### src/rtl/i2s_tx.sv
// I2S transmitter: one-entry holding buffer feeding a 64-BCK stereo frame, BCK/LRCK derived from in_clk.
// Optional I2S_TX_REPEAT_ON_UNDERRUN_EN: an underrun frame repeats the last transmitted pair instead of silence.
module i2s_tx #(
    parameter int HALF_DIV = 8,
    parameter int DATA_W   = 24
) (
    input  logic              in_clk,
    input  logic              in_rst,
    input  logic [DATA_W-1:0] in_left,
    input  logic [DATA_W-1:0] in_right,
    input  logic              in_valid,
    output logic              out_ready,
    output logic              out_bck,
    output logic              out_lrck,
    output logic              out_sdata,
    output logic              out_underrun
);

    localparam int DIV_W = (HALF_DIV > 2) ? $clog2(HALF_DIV) : 1;

    logic [DIV_W-1:0] div_cnt;
    logic [5:0]       bit_cnt;
    logic [5:0]       bit_cnt_nxt;
    logic [63:0]      shift_reg;
    logic [63:0]      buf_pair;
    logic [63:0]      reload_pair;
    logic             buf_full;
    logic             div_tc;
    logic             fall_evt;
    logic             load_evt;
    logic             capture;

    // Frame layout: each channel left-justified in its 32-bit slot, zero padded below.
    function automatic logic [63:0] pack_pair(input logic [DATA_W-1:0] l, input logic [DATA_W-1:0] r);
        logic [63:0] p;
        p           = '0;
        p[63 -: DATA_W] = l;
        p[31 -: DATA_W] = r;
        return p;
    endfunction

    assign div_tc      = (div_cnt == DIV_W'(HALF_DIV - 1));
    assign fall_evt    = div_tc && out_bck;
    assign load_evt    = fall_evt && (bit_cnt == 6'd63);
    assign capture     = in_valid && !buf_full;
    assign bit_cnt_nxt = bit_cnt + 6'd1;
    assign out_ready   = !buf_full;

`ifdef I2S_TX_REPEAT_ON_UNDERRUN_EN
    logic [63:0] last_pair;

    always_ff @(posedge in_clk) begin
        if (in_rst)
            last_pair <= '0;
        else if (load_evt && buf_full)
            last_pair <= buf_pair;
    end

    always_comb begin
        // NOTE: combinational outputs get a default first so no path can infer a latch.
        reload_pair = last_pair;
        if (buf_full)
            reload_pair = buf_pair;
    end
`else
    always_comb begin
        reload_pair = '0;
        if (buf_full)
            reload_pair = buf_pair;
    end
`endif

    // NOTE: buffer payload is not reset; buf_full alone decides whether it is ever used.
    always_ff @(posedge in_clk) begin
        if (capture)
            buf_pair <= pack_pair(in_left, in_right);
    end

    always_ff @(posedge in_clk) begin
        // NOTE: all state here uses non-blocking assignments so every register samples pre-edge values.
        if (in_rst) begin
            div_cnt      <= '0;
            bit_cnt      <= 6'd63;
            out_bck      <= 1'b0;
            out_lrck     <= 1'b1;
            out_sdata    <= 1'b0;
            shift_reg    <= '0;
            buf_full     <= 1'b0;
            out_underrun <= 1'b0;
        end else begin
            out_underrun <= load_evt && !buf_full;

            if (div_tc) begin
                div_cnt <= '0;
                out_bck <= ~out_bck;
            end else begin
                div_cnt <= div_cnt + DIV_W'(1);
            end

            if (fall_evt) begin
                bit_cnt  <= bit_cnt_nxt;
                out_lrck <= bit_cnt_nxt[5];
                // Registering the MSB here gives the one-BCK I2S delay after the load.
                out_sdata <= shift_reg[63];
                if (load_evt)
                    shift_reg <= reload_pair;
                else
                    shift_reg <= {shift_reg[62:0], 1'b0};
            end

            if (load_evt && buf_full)
                buf_full <= 1'b0;
            else if (capture)
                buf_full <= 1'b1;
        end
    end

endmodule

### config.mk
export PLATFORM = ihp-sg13g2
export DESIGN_NAME = i2s_tx
export DESIGN_NICKNAME = d
export VERILOG_FILES = /design/src/rtl/i2s_tx.sv
export SDC_FILE = /design/constraint.sdc
export NUM_CORES = 1
export LEC_CHECK = 0
export ABC_AREA = 1
export ABC_CLOCK_PERIOD_IN_PS = 2000
export BUFFER_PORTS_ARGS = -buffer_cell sg13g2_buf_2
export CORE_MARGIN = 24
export CORE_UTILIZATION = 25
export CTS_BUF_LIST = sg13g2_buf_8
export DETAILED_ROUTE_END_ITERATION = 8
export PLACE_DENSITY_LB_ADDON = 0.12
export SYNTH_ARGS = -nofsm -noshare
export SYNTH_HDL_FRONTEND = slang
export SYNTH_SLANG_ARGS = --single-unit
### constraint.sdc
create_clock -name in_clk -period 2 [get_ports in_clk]
set_input_delay 0.4 -clock in_clk [delete_from_list [all_inputs] [get_ports in_clk]]
set_output_delay 0.4 -clock in_clk [all_outputs]
set_load 0.03 [all_outputs]
# After elaboration in Yosys (flattened, before gate mapping)
# Cells that the tools add are included.
[classes] add_sub_neg=2 n_eq_ne=2 n_mux=2 n_bitwise=1 n_reduce_logical=8
[op_table] cell="two-way mux 64 bit" n=2
[op_table] cell="adder 6 x 1 -> 6 bit, second input constant" n=1
[op_table] cell="equality test 6 bit, second input constant" n=1
[op_table] cell="logical AND 1 bit" n=5
[op_table] cell="OR reduction 2 bit" n=2
[op_table] cell="adder 3 x 1 -> 3 bit, second input constant" n=1
[op_table] cell="equality test 3 bit, second input constant" n=1
[op_table] cell="logical NOT 1 bit" n=1
[op_table] cell="NOT 1 bit" n=1
[totals] ff_bits=126 in_bits=51 output_inout_bits=5 wordCells=24

# Depth between registers and ports, before layout
# Gate-level depths: netlist of the first run.
[logic_depth] depth_word=5 depth_mapped=9

# Worst setup path before layout of the first run
# Ideal clock, no wire load.
[synth_timing] path_kind="register to register" start="reg out_bck" end="reg shift_reg[8]" t_arrival_ps=953 required_ps=1874 setup_slack_ps=920 stages_incl_launch_ff=9 path_buffers=3 path_cell_list="dfrbpq_1 inv_1 nor3_2 buf_8 nor2b_2 buf_8 buf_16 nand3_1 a21oi_1"
[synth_between] elab_chain_len=3
[synth_lines] element="start, declared" line_no="13" source="output logic out_bck,"
[synth_lines] element="start signal, assigned" line_no="95" source="out_bck <= ~out_bck;"
[synth_lines] element="logical AND 1 bit (*)" line_no="43" source="assign fall_evt = div_tc && out_bck;"
[synth_lines] element="logical AND 1 bit" line_no="44" source="assign load_evt = fall_evt && (bit_cnt == 6'd63);"
[synth_lines] element="two-way mux 64 bit" line_no="105" source="if (load_evt)"
[synth_lines] element="end signal, assigned" line_no="106" source="shift_reg <= reload_pair;"
[synth_lines] element="end signal, assigned" line_no="108" source="shift_reg <= {shift_reg[62:0], 1'b0};"
[synth_lines] element="end, declared" line_no="24" source="logic [63:0] shift_reg;"
# Mark *: on every way between the ends. The rest lies on a longest branch, timed or not.
# A chain may end at the register's enable or synchronous reset.

# Final worst setup path of the first run
[layout_timing] start="reg bit_cnt[1]" end="reg shift_reg[49]"
[layout_between] elab_chain_len=3
[layout_lines] element="start, declared" line_no="22" source="logic [5:0] bit_cnt;"
[layout_lines] element="start signal, assigned" line_no="101" source="bit_cnt <= bit_cnt_nxt;"
[layout_lines] element="equality test 6 bit" line_no="44"
[layout_lines] element="logical AND 1 bit" line_no="44"
[layout_lines] element="two-way mux 64 bit" line_no="105"
# No other way between the ends.

==> summary.txt, run 1 <==
Global routing
  – Global Route Usage Sum: 0.0406
  – Vias in the first global route: 4,389
  – Largest net degree at the start of global routing: 17
  – Initial antenna violation count: 0
  – GRT overflow: 0
  – First-pass GRT wire length: around 27,000 µm

Finish
  – Final #Nets: 762
  – Synth-to-Final Area Change: 24.4%
  – Final Non-Filler Cells: roughly 700
  – Share of layout cells above drive strength 1: 0.163
  – Ant diodes: 0
  – Max reg flops: 56
  – Fillers: 2,500

Critical path
  – Worst EP required: 2.18 ns
  – Worst Path Arrival: 1.69 ns
  – Critical path launch point type: register
  – Critical path's slowest cell: dfrbpq_1
  – Crit path largest cell delay: 0.22 ns
  – Worst-path fanout max: 8
  – CP Cell Sequence: nand2_1 -> nor2_2 -> nand3_1 -> buf_1 -> buf_1 -> buf_1 -> buf_1 -> a21oi_1 -> a21oi_1
  – Most numerous cell on the critical path: buf_1
  – Critical path class: reg2reg
  – Setup crit end kind: register

STA
  – Slew HR: 0.895
  – Fin. Hold Viols: 0
  – Final setup fails: 0
  – RSZ-0062 raised after global routing: no
  – Clock skew: between 0.004 and 0.005 ns
  – Fmax: 0.662 GHz
  – Max-fanout violation count: 1
  – Slew @ Worst Pin: approximately 0.26 ns
  – Final Max Slew Viols: 0
  – Post-route clock period utilization: 0.755
  – Total negative slack: 0 ns
  – Post-layout min period: 1.51 ns

Clocking
  – Post-CTS Setup Bufs: 0
  – Inserted Clock Buffers: 49
  – CTS tree: done
  – Worst-Skew Late Latency: roughly 0.30 ns
  – # hold bufs at CTS: 0
  – Clk sinks: 117
  – CTS HTree Levels: 5
  – Root cell of the clock tree: buf_8
  – Resized cells post-CTS: 0
  – Clock transition at path regs: approximately 0.020 ns
  – Clock buffer depth: 3

Detailed routing
  – Routed via count: between 3,000 and 4,000
  – Post-Route WL: 17,300 µm
  – Routed wire per std cell: 24.1 µm
  – Vias per cell: 5.22
  – ANT nets after route: 0
  – Drt drc: 0
  – Pre-antenna DRT Iters: 4
  – Drt first-iter violations: about 130

Floorplanning
  – Die width: 244 µm
  – Die Y: 244 µm
  – Tap cell count: 0
  – Initial core utilization: 0.255
  – Core Area: between 30,000 and 40,000 µm²
  – Die Area: 59,700 µm²
  – I/O pin total: 56
  – FP Rows: 51

Place
  – Final GP Congestion: between 0.4 and 0.5
  – Placed insts: 660
  – # port buffers: 55
  – DP HPWL: 12,900 µm

Yosys
  – Mapped Area: 9630 µm²
  – Distinct cells, synth: 25
  – Synth warnings: 1
  – Syn Inst Count: ~470
  – Register area share after synthesis: 0.595
  – Mean Syn Cell Area: 20.3 µm²
  – Register bit count reported by yosys: 117

Run
  – Max-cap violation count: 0

Status
  – Violated checks: max-fanout violations
  – Outcome: finished, violations left

Power
  – IR drop worst, VDD: 6.30 mV
  – Pwr Density: 518 nW/µm²
  – Pleak: 1670 nW

Worst hold path
  – HP Class: in2reg
-- Yosys cell counts (all sizes together) --
cell type	instances	share of area
mux2	48	0.090
tiehi	1	0.00075
buf	44	0.069
dfrbpq	117	0.60
nor2	6	0.0049
nor2b	3	0.0036
o21ai	53	0.050
a21oi	107	0.10
nand2	19	0.015
nand3	59	0.056
xnor2	2	0.0030
and3	1	0.0013
nand4	1	0.0011
nor4	1	0.0011
nor3	1	0.0017
inv	10	0.0058
nand2b	1	0.00094
-- report_power, final --
part	total (mW)	internal [mW]	switching, mW
Sequential	3.36	3.31	0.0530
Clock	2.63	1.80	0.820
Combinational	0.217	0.121	0.0959
Total	6.21	5.23	0.969
-- routing by layer --
layer   share of wire  global-route usage  routed length [µm]  vias up
Metal5              0                   0                   0        -
Metal4         0.0071            0.000367                 123        0
Metal2           0.52              0.0934                9030     1599
Metal1              -                   -                   -     2142
Metal3           0.47              0.0710                8170       16
-- critical path, delay by kind of cell, from the launching register on --
family          cells  cell delay (ns)
compound gates      2             0.18
buf+inv             4             0.72
flops               1             0.22
simple gates        3             0.27
-- stage by stage --
step	power (mW)	util	hold slack, ns	instance area (µm²)	setup WS (ns)
finish	6.21	0.317	0.267	12000	0.490
global route	6.43	0.317	0.256	12000	0.352
CTS	6.27	0.317	0.263	12000	0.489
detailed placement	3.61	0.285	0.276	10800	0.486
global placement	3.61	0.285	0.268	10800	0.503
floorplan	3.52	-	0.257	10500	0.920
-- final timing paths --
| path | from | end | slack [ns] | cells past startpoint |
|---|---|---|---|---|
| hold / removal | in_rst | shift_reg[8] | 0.27 | 2 |
| setup reg to reg | bit_cnt[1] | shift_reg[49] | 0.49 | 9 |
| setup / recovery | bit_cnt[1] | shift_reg[49] | 0.49 | 9 |
| hold reg to reg | div_cnt[0] | div_cnt[0] | 0.28 | 1 |
-- cells by family (layout without fill, tap and decap cells) --
kind of cell | after synthesis | in the layout | share of synthesized area
AOI/OAI and AO/OA | 160 | 160 | 0.151
xor gates and xnor gates | 2 | 2 | 0.00301
buffers and inverters | 54 | 184 | 0.0752
DFF | 117 | 117 | 0.595
muxes | 48 | 48 | 0.0904
other | 1 | 117 | 0.000753
and+or+nand+nor | 92 | 92 | 0.0850
-- cells in the final DEF, fill, tap and decap left out, drive strengths merged --
cell / count
a21oi: 107
and3: 1
buf: 163
dfrbpq: 117
inv: 21
mux2: 48
nand2: 19
nand2b: 1
nand3: 59
nand4: 1
nor2: 6
nor2b: 3
nor3: 1
nor4: 1
o21ai: 53
tiehi: 117
xnor2: 2
-- final cells by class --
cell class	count	area, µm²	share of cell area
Sequential cell	117	5730	0.478
Timing Repair Buffer	114	960	0.0801
Clock inverter	11	59.9	0.00500
Multi-Input combinational cell	302	3170	0.265
Clock buffer	49	1160	0.0965
Inverter	10	56.2	0.00469
Tie cell	117	849	0.0709
No activity file was read; power rests on OpenSTA's default activity.
==> inputs of run 2 (changes only) <==
--- a/config.mk
+++ b/config.mk
@@ -6,7 +6,7 @@
 export NUM_CORES = 1
 export LEC_CHECK = 0
 export ABC_AREA = 1
-export ABC_CLOCK_PERIOD_IN_PS = 2000
+export ABC_CLOCK_PERIOD_IN_PS = 1400
 export BUFFER_PORTS_ARGS = -buffer_cell sg13g2_buf_2
 export CORE_MARGIN = 24
 export CORE_UTILIZATION = 25
==> constraint.sdc (replaced) <==
create_clock -name in_clk -period 1.4 [get_ports in_clk]
set_input_delay 0.28 -clock in_clk [delete_from_list [all_inputs] [get_ports in_clk]]
set_output_delay 0.28 -clock in_clk [all_outputs]
set_load 0.03 [all_outputs]
==> run 2 against run 1 <==
Against the previous run: the flow still finishes with violations (max-fanout violations); final area is 1.4% higher; setup slack worse by 0.35 ns; sequential power is 43% higher; power increased by 43%; via count increased by 1.7%; sequential share of layout area shrank 0.64 points; maximum frequency grew 20%; utilization is 0.44 points higher; final cell count rose by 1.5%; critical path depth down 2; non-clock buffer count is 11 higher; die area unchanged; critical path type unchanged.
==> summary.txt, run 2 (synthesis gave the netlist of run 1 again) <==
Status
  – Outcome: finished, violations left
  – Violated checks: max-fanout violations

Power
  – Combinational power share: 0.036 (about the same)
  – Pleak: 1660 nW (-0.40%)
  – Sw Ratio: 0.155 (-0.000742)
  – Reg power frac: 0.542 (about the same)
  – IR drop worst, VDD: 5.51 mV (-12%)
  – Int Power: 7.48 mW (+43%)
  – Pwr Density: 730 nW/µm² (+41%)
  – Clk pwr share: 0.422 (about the same)
  – PnR Total Power: 8.86 mW (+43%)
  – Net Switching: 1.38 mW (+42%)

Floorplanning
  – Die Y: 244 µm (unchanged)
  – Core Area: 37,800 µm² (unchanged)
  – I/O pin total: 56 (unchanged)
  – Tap cell count: 0 (unchanged)
  – FP Rows: 51 (unchanged)
  – Initial core utilization: 0.255 (unchanged)
  – Die width: 244 µm (unchanged)
  – Die Area: 59,700 µm² (unchanged)

Critical path
  – CP Cell Sequence: nand2_2 -> nor3_2 -> buf_1 -> buf_1 -> buf_1 -> o21ai_1 -> a21oi_1
  – Most numerous cell on the critical path: buf_1
  – Worst-path fanout max: 8 (unchanged)
  – Critical path's slowest cell: buf_1
  – Worst EP required: 1.57 ns (-0.61 ns)
  – Critical path class: reg2reg
  – Setup crit end kind: register
  – Worst Path Arrival: 1.43 ns (-0.26 ns)
  – Critical path launch point type: register
  – Crit path largest cell delay: 0.23 ns (about the same)

Global routing
  – Initial antenna violation count: 0 (unchanged)
  – First-pass GRT wire length: 27,900 µm (+1.5%)
  – GRT overflow: 0 (unchanged)
  – Largest net degree at the start of global routing: 17 (unchanged)
  – Global Route Usage Sum: 0.0412 (+0.000584)
  – Vias in the first global route: 4,354 (-0.80%)

Clocking
  – Clock transition at path regs: 0.02 ns (about the same)
  – Clock buffer depth: 3 (unchanged)
  – Worst-Skew Late Latency: 0.30 ns (about the same)
  – # hold bufs at CTS: 0 (unchanged)
  – Inserted Clock Buffers: 49 (unchanged)
  – Clk sinks: 117 (unchanged)
  – CTS HTree Levels: 5 (unchanged)
  – CTS tree: done
  – Root cell of the clock tree: buf_8

Detailed routing
  – ANT nets after route: 0 (unchanged)
  – Pre-antenna DRT Iters: 4 (unchanged)
  – Post-Route WL: 17,200 µm (-0.50%)
  – Drt drc: 0 (unchanged)
  – Vias per cell: 5.23 (+0.15%)
  – Drt first-iter violations: 117 (-11%)
  – Routed via count: 3,820 (+1.7%)
  – Routed wire per std cell: 23.6 µm (-2.0%)

STA
  – Fin. Hold Viols: 0 (unchanged)
  – Fmax: 0.796 GHz (+20%)
  – Post-layout min period: 1.26 ns (-0.253 ns)
  – Slew @ Worst Pin: 0.224 ns (-0.0392 ns)
  – Max-fanout violation count: 1 (unchanged)
  – Final Max Slew Viols: 0 (unchanged)
  – Post-route clock period utilization: 0.898 (+0.143)
  – Final setup fails: 0 (unchanged)
  – Clock skew: 0.00523 ns (+0.00108 ns)
  – Slew HR: 0.911 (+0.0156)
  – RSZ-0062 raised after global routing: no

Finish
  – Final #Nets: 773 (+1.4%)
  – Synth-to-Final Area Change: 26.1%
  – Leading cell types in the layout, fill and taps excluded: tiehi, dfrbpq_1, a21oi_1, buf_2, nand3_1
  – Final instance area: 12,100 µm² (+1.4%)
  – Share of layout cells above drive strength 1: 0.181 (+0.0181)
  – Commonest non-fill, non-tap cell in the layout: tiehi
  – Max reg flops: 56 (unchanged)
  – Ant diodes: 0 (unchanged)
  – Fillers: 2,495 (-0.20%)

Place
  – Final GP Congestion: 0.466 (+0.17%)
  – Placed inst area: 10,900 µm² (+1.4%)
  – # port buffers: 55 (unchanged)
  – DP HPWL: 12,900 µm (-0.17%)

Run
  – Max-cap violation count: 0 (unchanged)

Worst hold path
  – HP Class: in2reg
run 2: cell count changes in the layout (fill, tap and decap cells not counted):
cell      previous run  this run
buf_1               52        49
buf_2               60        68
buf_4                1         4
buf_8               50        53
dfrbpq_1           117       116
dfrbpq_2             0         1
run 2: worst max-delay path, delay by kind of cell (launching register included):
kind / cells / cell delay (ns)
buffers and inverters: 3 / 0.53
AND/OR/NAND/NOR: 2 / 0.23
flip-flops: 1 / 0.20
AO/OA/AOI/OAI: 2 / 0.18
run 2: cell type report:
type,instances,area [µm²],share of cell area
clock buffers,49,1160,0.0951
repair buffers,125,1120,0.0926
multi-input cells,302,3170,0.261
flip-flops and latches,117,5730,0.472
inverters,10,56.2,0.00463
clock inverters,11,59.9,0.00493
tie cells,117,849,0.0699
run 2: final timing paths:
path                    from             to  cells after the start  slack, ns
hold / removal        in_rst   shift_reg[8]                      2       0.17
setup reg to reg  div_cnt[0]  shift_reg[46]                      7       0.14
setup / recovery  div_cnt[0]  shift_reg[46]                      7       0.14
hold reg to reg   div_cnt[0]     div_cnt[0]                      1       0.28
run 2: per-stage QoR:
step | utilization | cells | worst slack, ns | setup TNS [ns] | hold slack [ns]
final | 0.322 | 731 | 0.143 | 0 | 0.167
after global routing | 0.322 | 731 | 0.00296 | 0 | 0.134
after global placement | 0.289 | 670 | -0.00393 | -0.00393 | 0.267
after CTS | 0.322 | 731 | 0.105 | 0 | 0.133
after detailed placement | 0.289 | 670 | 0.00197 | 0 | 0.278
after floorplan | - | 590 | 0.320 | 0 | 0.257
run 2: what timing repair did:
item | CTS | global route
endpoints found under the hold margin | 0 | 0
setup endpoints to repair | 2 | 9
setup buffers | 1 | 0
resized for setup | 0 | 2
pin swaps | 0 | 1
run 2: power groups by stage:
stage	Clock, mW	Combinational (mW)	Sequential (mW)
after floorplan	0	0.223	4.81
after global placement	0	0.311	4.84
after detailed placement	0	0.314	4.85
after CTS	3.83	0.316	4.81
after global routing	4.02	0.354	4.83
final	3.74	0.315	4.81
run 2: layer usage:
layer / track usage / vias to the layer above / routed length, µm
Metal3: 0.0704 / 14 / 7890
Metal5: 0 / - / 0
Metal4: 0 / 0 / 30
Metal2: 0.0971 / 1645 / 9310
Metal1: - / 2161 / -
==> inputs of run 3 (changes only) <==
--- a/config.mk
+++ b/config.mk
@@ -8,9 +8,9 @@
 export ABC_AREA = 1
 export ABC_CLOCK_PERIOD_IN_PS = 1400
 export BUFFER_PORTS_ARGS = -buffer_cell sg13g2_buf_2
+export CORE_ASPECT_RATIO = 0.75
 export CORE_MARGIN = 24
 export CORE_UTILIZATION = 25
-export CTS_BUF_LIST = sg13g2_buf_8
 export DETAILED_ROUTE_END_ITERATION = 8
 export PLACE_DENSITY_LB_ADDON = 0.12
 export SYNTH_ARGS = -nofsm -noshare
==> run 3 against run 2 <==
Against the previous run: the run still ends with max-fanout violations unresolved; first-iteration DRC count increased by 0.85%; sequential power about the same; utilization increased by 0.81 points; setup slack improved by 0.0068 ns; via count increased by 0.24%; power increased by 11%; hold slack got worse by 0.059 ns; global-route usage about the same; largest power group unchanged; clock-buffer cell count unchanged.
==> summary.txt, run 3 (synthesis gave the netlist of run 1 again) <==
Clocking
  – CTS tree: done
  – Root cell of the clock tree: buf_8
  – Resized cells post-CTS: 0 (unchanged)
  – Worst-Skew Late Latency: 0.36 ns (+0.06 ns)
  – Clock buffer depth: 3 (unchanged)
  – Post-CTS Setup Bufs: 0 (-1)
  – CTS HTree Levels: 5 (unchanged)
  – # hold bufs at CTS: 0 (unchanged)
  – Clock transition at path regs: 0.02 ns (about the same)
  – Inserted Clock Buffers: 49 (unchanged)
  – Clk sinks: 117 (unchanged)

Worst hold path
  – HP Class: in2reg
  – Hold Path Depth: 2 (unchanged)

STA
  – Post-route clock period utilization: 0.893 (-0.00487)
  – Slew @ Worst Pin: 0.238 ns (+0.0145 ns)
  – RSZ-0062 raised after global routing: no
  – Max-fanout violation count: 1 (unchanged)
  – Fin. Hold Viols: 0 (unchanged)
  – Clock skew: 0.00488 ns (-0.000351 ns)
  – Post-layout min period: 1.25 ns (-0.00682 ns)
  – Fmax: 0.800 GHz (+0.55%)
  – Final setup fails: 0 (unchanged)
  – Final Max Slew Viols: 0 (unchanged)
  – Total negative slack: 0 ns (unchanged)
  – Slew HR: 0.905 (-0.00577)

Detailed routing
  – Post-Route WL: 18,000 µm (+4.3%)
  – Pre-antenna DRT Iters: 4 (unchanged)
  – Routed wire per std cell: 24.7 µm (+4.6%)
  – Metal2 WL: 9040 µm (-3.0%)
  – ANT nets after route: 0 (unchanged)
  – Max layer used: Metal4
  – WL Metal3: 8790 µm (+11%)
  – Routed via count: 3,829 (+0.24%)
  – Drt first-iter violations: 118 (+0.85%)
  – Vias per cell: 5.25 (+0.51%)
  – Routed length on Metal4: 157 µm (+420%)
  – Drt drc: 0 (unchanged)

Place
  – # port buffers: 55 (unchanged)
  – Final GP Congestion: 0.482 (+3.5%)
  – DP HPWL: 13,600 µm (+5.4%)

Status
  – Violated checks: max-fanout violations
  – Outcome: finished, violations left

Floorplanning
  – Tap cell count: 0 (unchanged)
  – I/O pin total: 56 (unchanged)
  – Initial core utilization: 0.256 (+0.000491)
  – FP Rows: 44 (-14%)
  – Die width: 275 µm (+12%)
  – Die Y: 218 µm (-11%)
  – Die Area: 59,900 µm² (+0.33%)
  – Core Area: 37,700 µm² (-0.19%)

Critical path
  – CP Cell Sequence: nand2_1 -> nor2_2 -> nand3_1 -> buf_2 -> buf_1 -> buf_1 -> a21oi_1 -> a21oi_1
  – Worst Path Arrival: 1.49 ns (+0.06 ns)
  – R2R cell count: 8 (+1)
  – Critical path's slowest cell: dfrbpq_1
  – Crit path largest cell delay: 0.22 ns (about the same)
  – Worst Path Buf+Inv: 3 (unchanged)
  – Cell family with most CP delay: buffers and inverters
  – Worst-path fanout max: 8 (unchanged)
  – Setup crit end kind: register
  – Critical path launch point type: register
  – WP depth: 8 (+1)
  – Worst EP required: 1.64 ns (+0.07 ns)
  – Critical path class: reg2reg

Global routing
  – First-pass GRT wire length: 28,600 µm (+2.6%)
  – Global Route Usage Sum: 0.0413 (+0.0000812)
  – Largest net degree at the start of global routing: 17 (unchanged)
  – Vias in the first global route: 4,351 (-0.069%)
  – Initial antenna violation count: 0 (unchanged)
  – GRT overflow: 0 (unchanged)

Run
  – Max-cap violation count: 0 (unchanged)

Finish
  – Share of layout cells above drive strength 1: 0.173 (-0.00774)
  – Fillers: 2,462 (-1.3%)
  – Max reg flops: 56 (unchanged)
  – Ant diodes: 0 (unchanged)
  – Synth-to-Final Area Change: 29.1%
  – Leading cell types in the layout, fill and taps excluded: dfrbpq_1, tiehi, a21oi_1, buf_2, nand3_1
  – Final #Nets: 771 (-0.26%)

Power
  – IR drop worst, VDD: 6.35 mV (+15%)
  – Pwr Density: 792 nW/µm² (+8.6%)
  – PnR Total Power: 9.85 mW (+11%)
  – Pleak: 1650 nW (-0.81%)
run 3: where the power goes:
group | internal [mW] | total [mW] | switching [mW]
clock network | 3.40 | 4.73 | 1.32
registers | 4.73 | 4.81 | 0.0800
logic | 0.174 | 0.313 | 0.139
run 3: metal layers:
layer / vias up / track usage
Metal3: 25 / 0.0761
Metal4: 0 / 0.000286
Metal2: 1636 / 0.0899
Metal1: 2168 / -
Metal5: - / 0
run 3: cell type report:
| cell class | instances | area, µm² | area share |
|---|---|---|---|
| inverters | 10 | 56.2 | 0.00452 |
| clock buffers | 49 | 1500 | 0.121 |
| multi-input cells | 302 | 3170 | 0.255 |
| flip-flops and latches | 117 | 5730 | 0.461 |
| clock inverters | 11 | 59.9 | 0.00482 |
| tie cells | 117 | 849 | 0.0683 |
| repair buffers | 123 | 1060 | 0.0854 |
run 3: worst paths after layout:
kind | start | endpoint | slack, ns
worst min register to register | div_cnt[0] | div_cnt[0] | 0.28
worst min-delay path | in_left[21] | buf_pair[61] | 0.11
worst max-delay path | bit_cnt[1] | shift_reg[41] | 0.15
worst max register to register | bit_cnt[1] | shift_reg[41] | 0.15
run 3: stage by stage:
stage	area (µm²)	hold slack [ns]	utilization	worst slack, ns	std cells
2_1_floorplan	10500	0.257	-	0.320	590
3_3_place_gp	10900	0.267	0.288	0.134	669
3_5_place_dp	10900	0.276	0.288	0.128	669
4_1_cts	12400	0.0766	0.330	0.113	729
5_1_grt	12400	0.0707	0.330	0.00438	729
6_report	12400	0.108	0.330	0.150	729
run 3: worst reg2reg max path, delay by kind of cell, from the launching register on:
| kind | cells | stage delay [ns] |
|---|---|---|
| flip-flops | 1 | 0.22 |
| AO/OA/AOI/OAI | 2 | 0.20 |
| AND/OR/NAND/NOR | 3 | 0.30 |
| buffers and inverters | 3 | 0.42 |
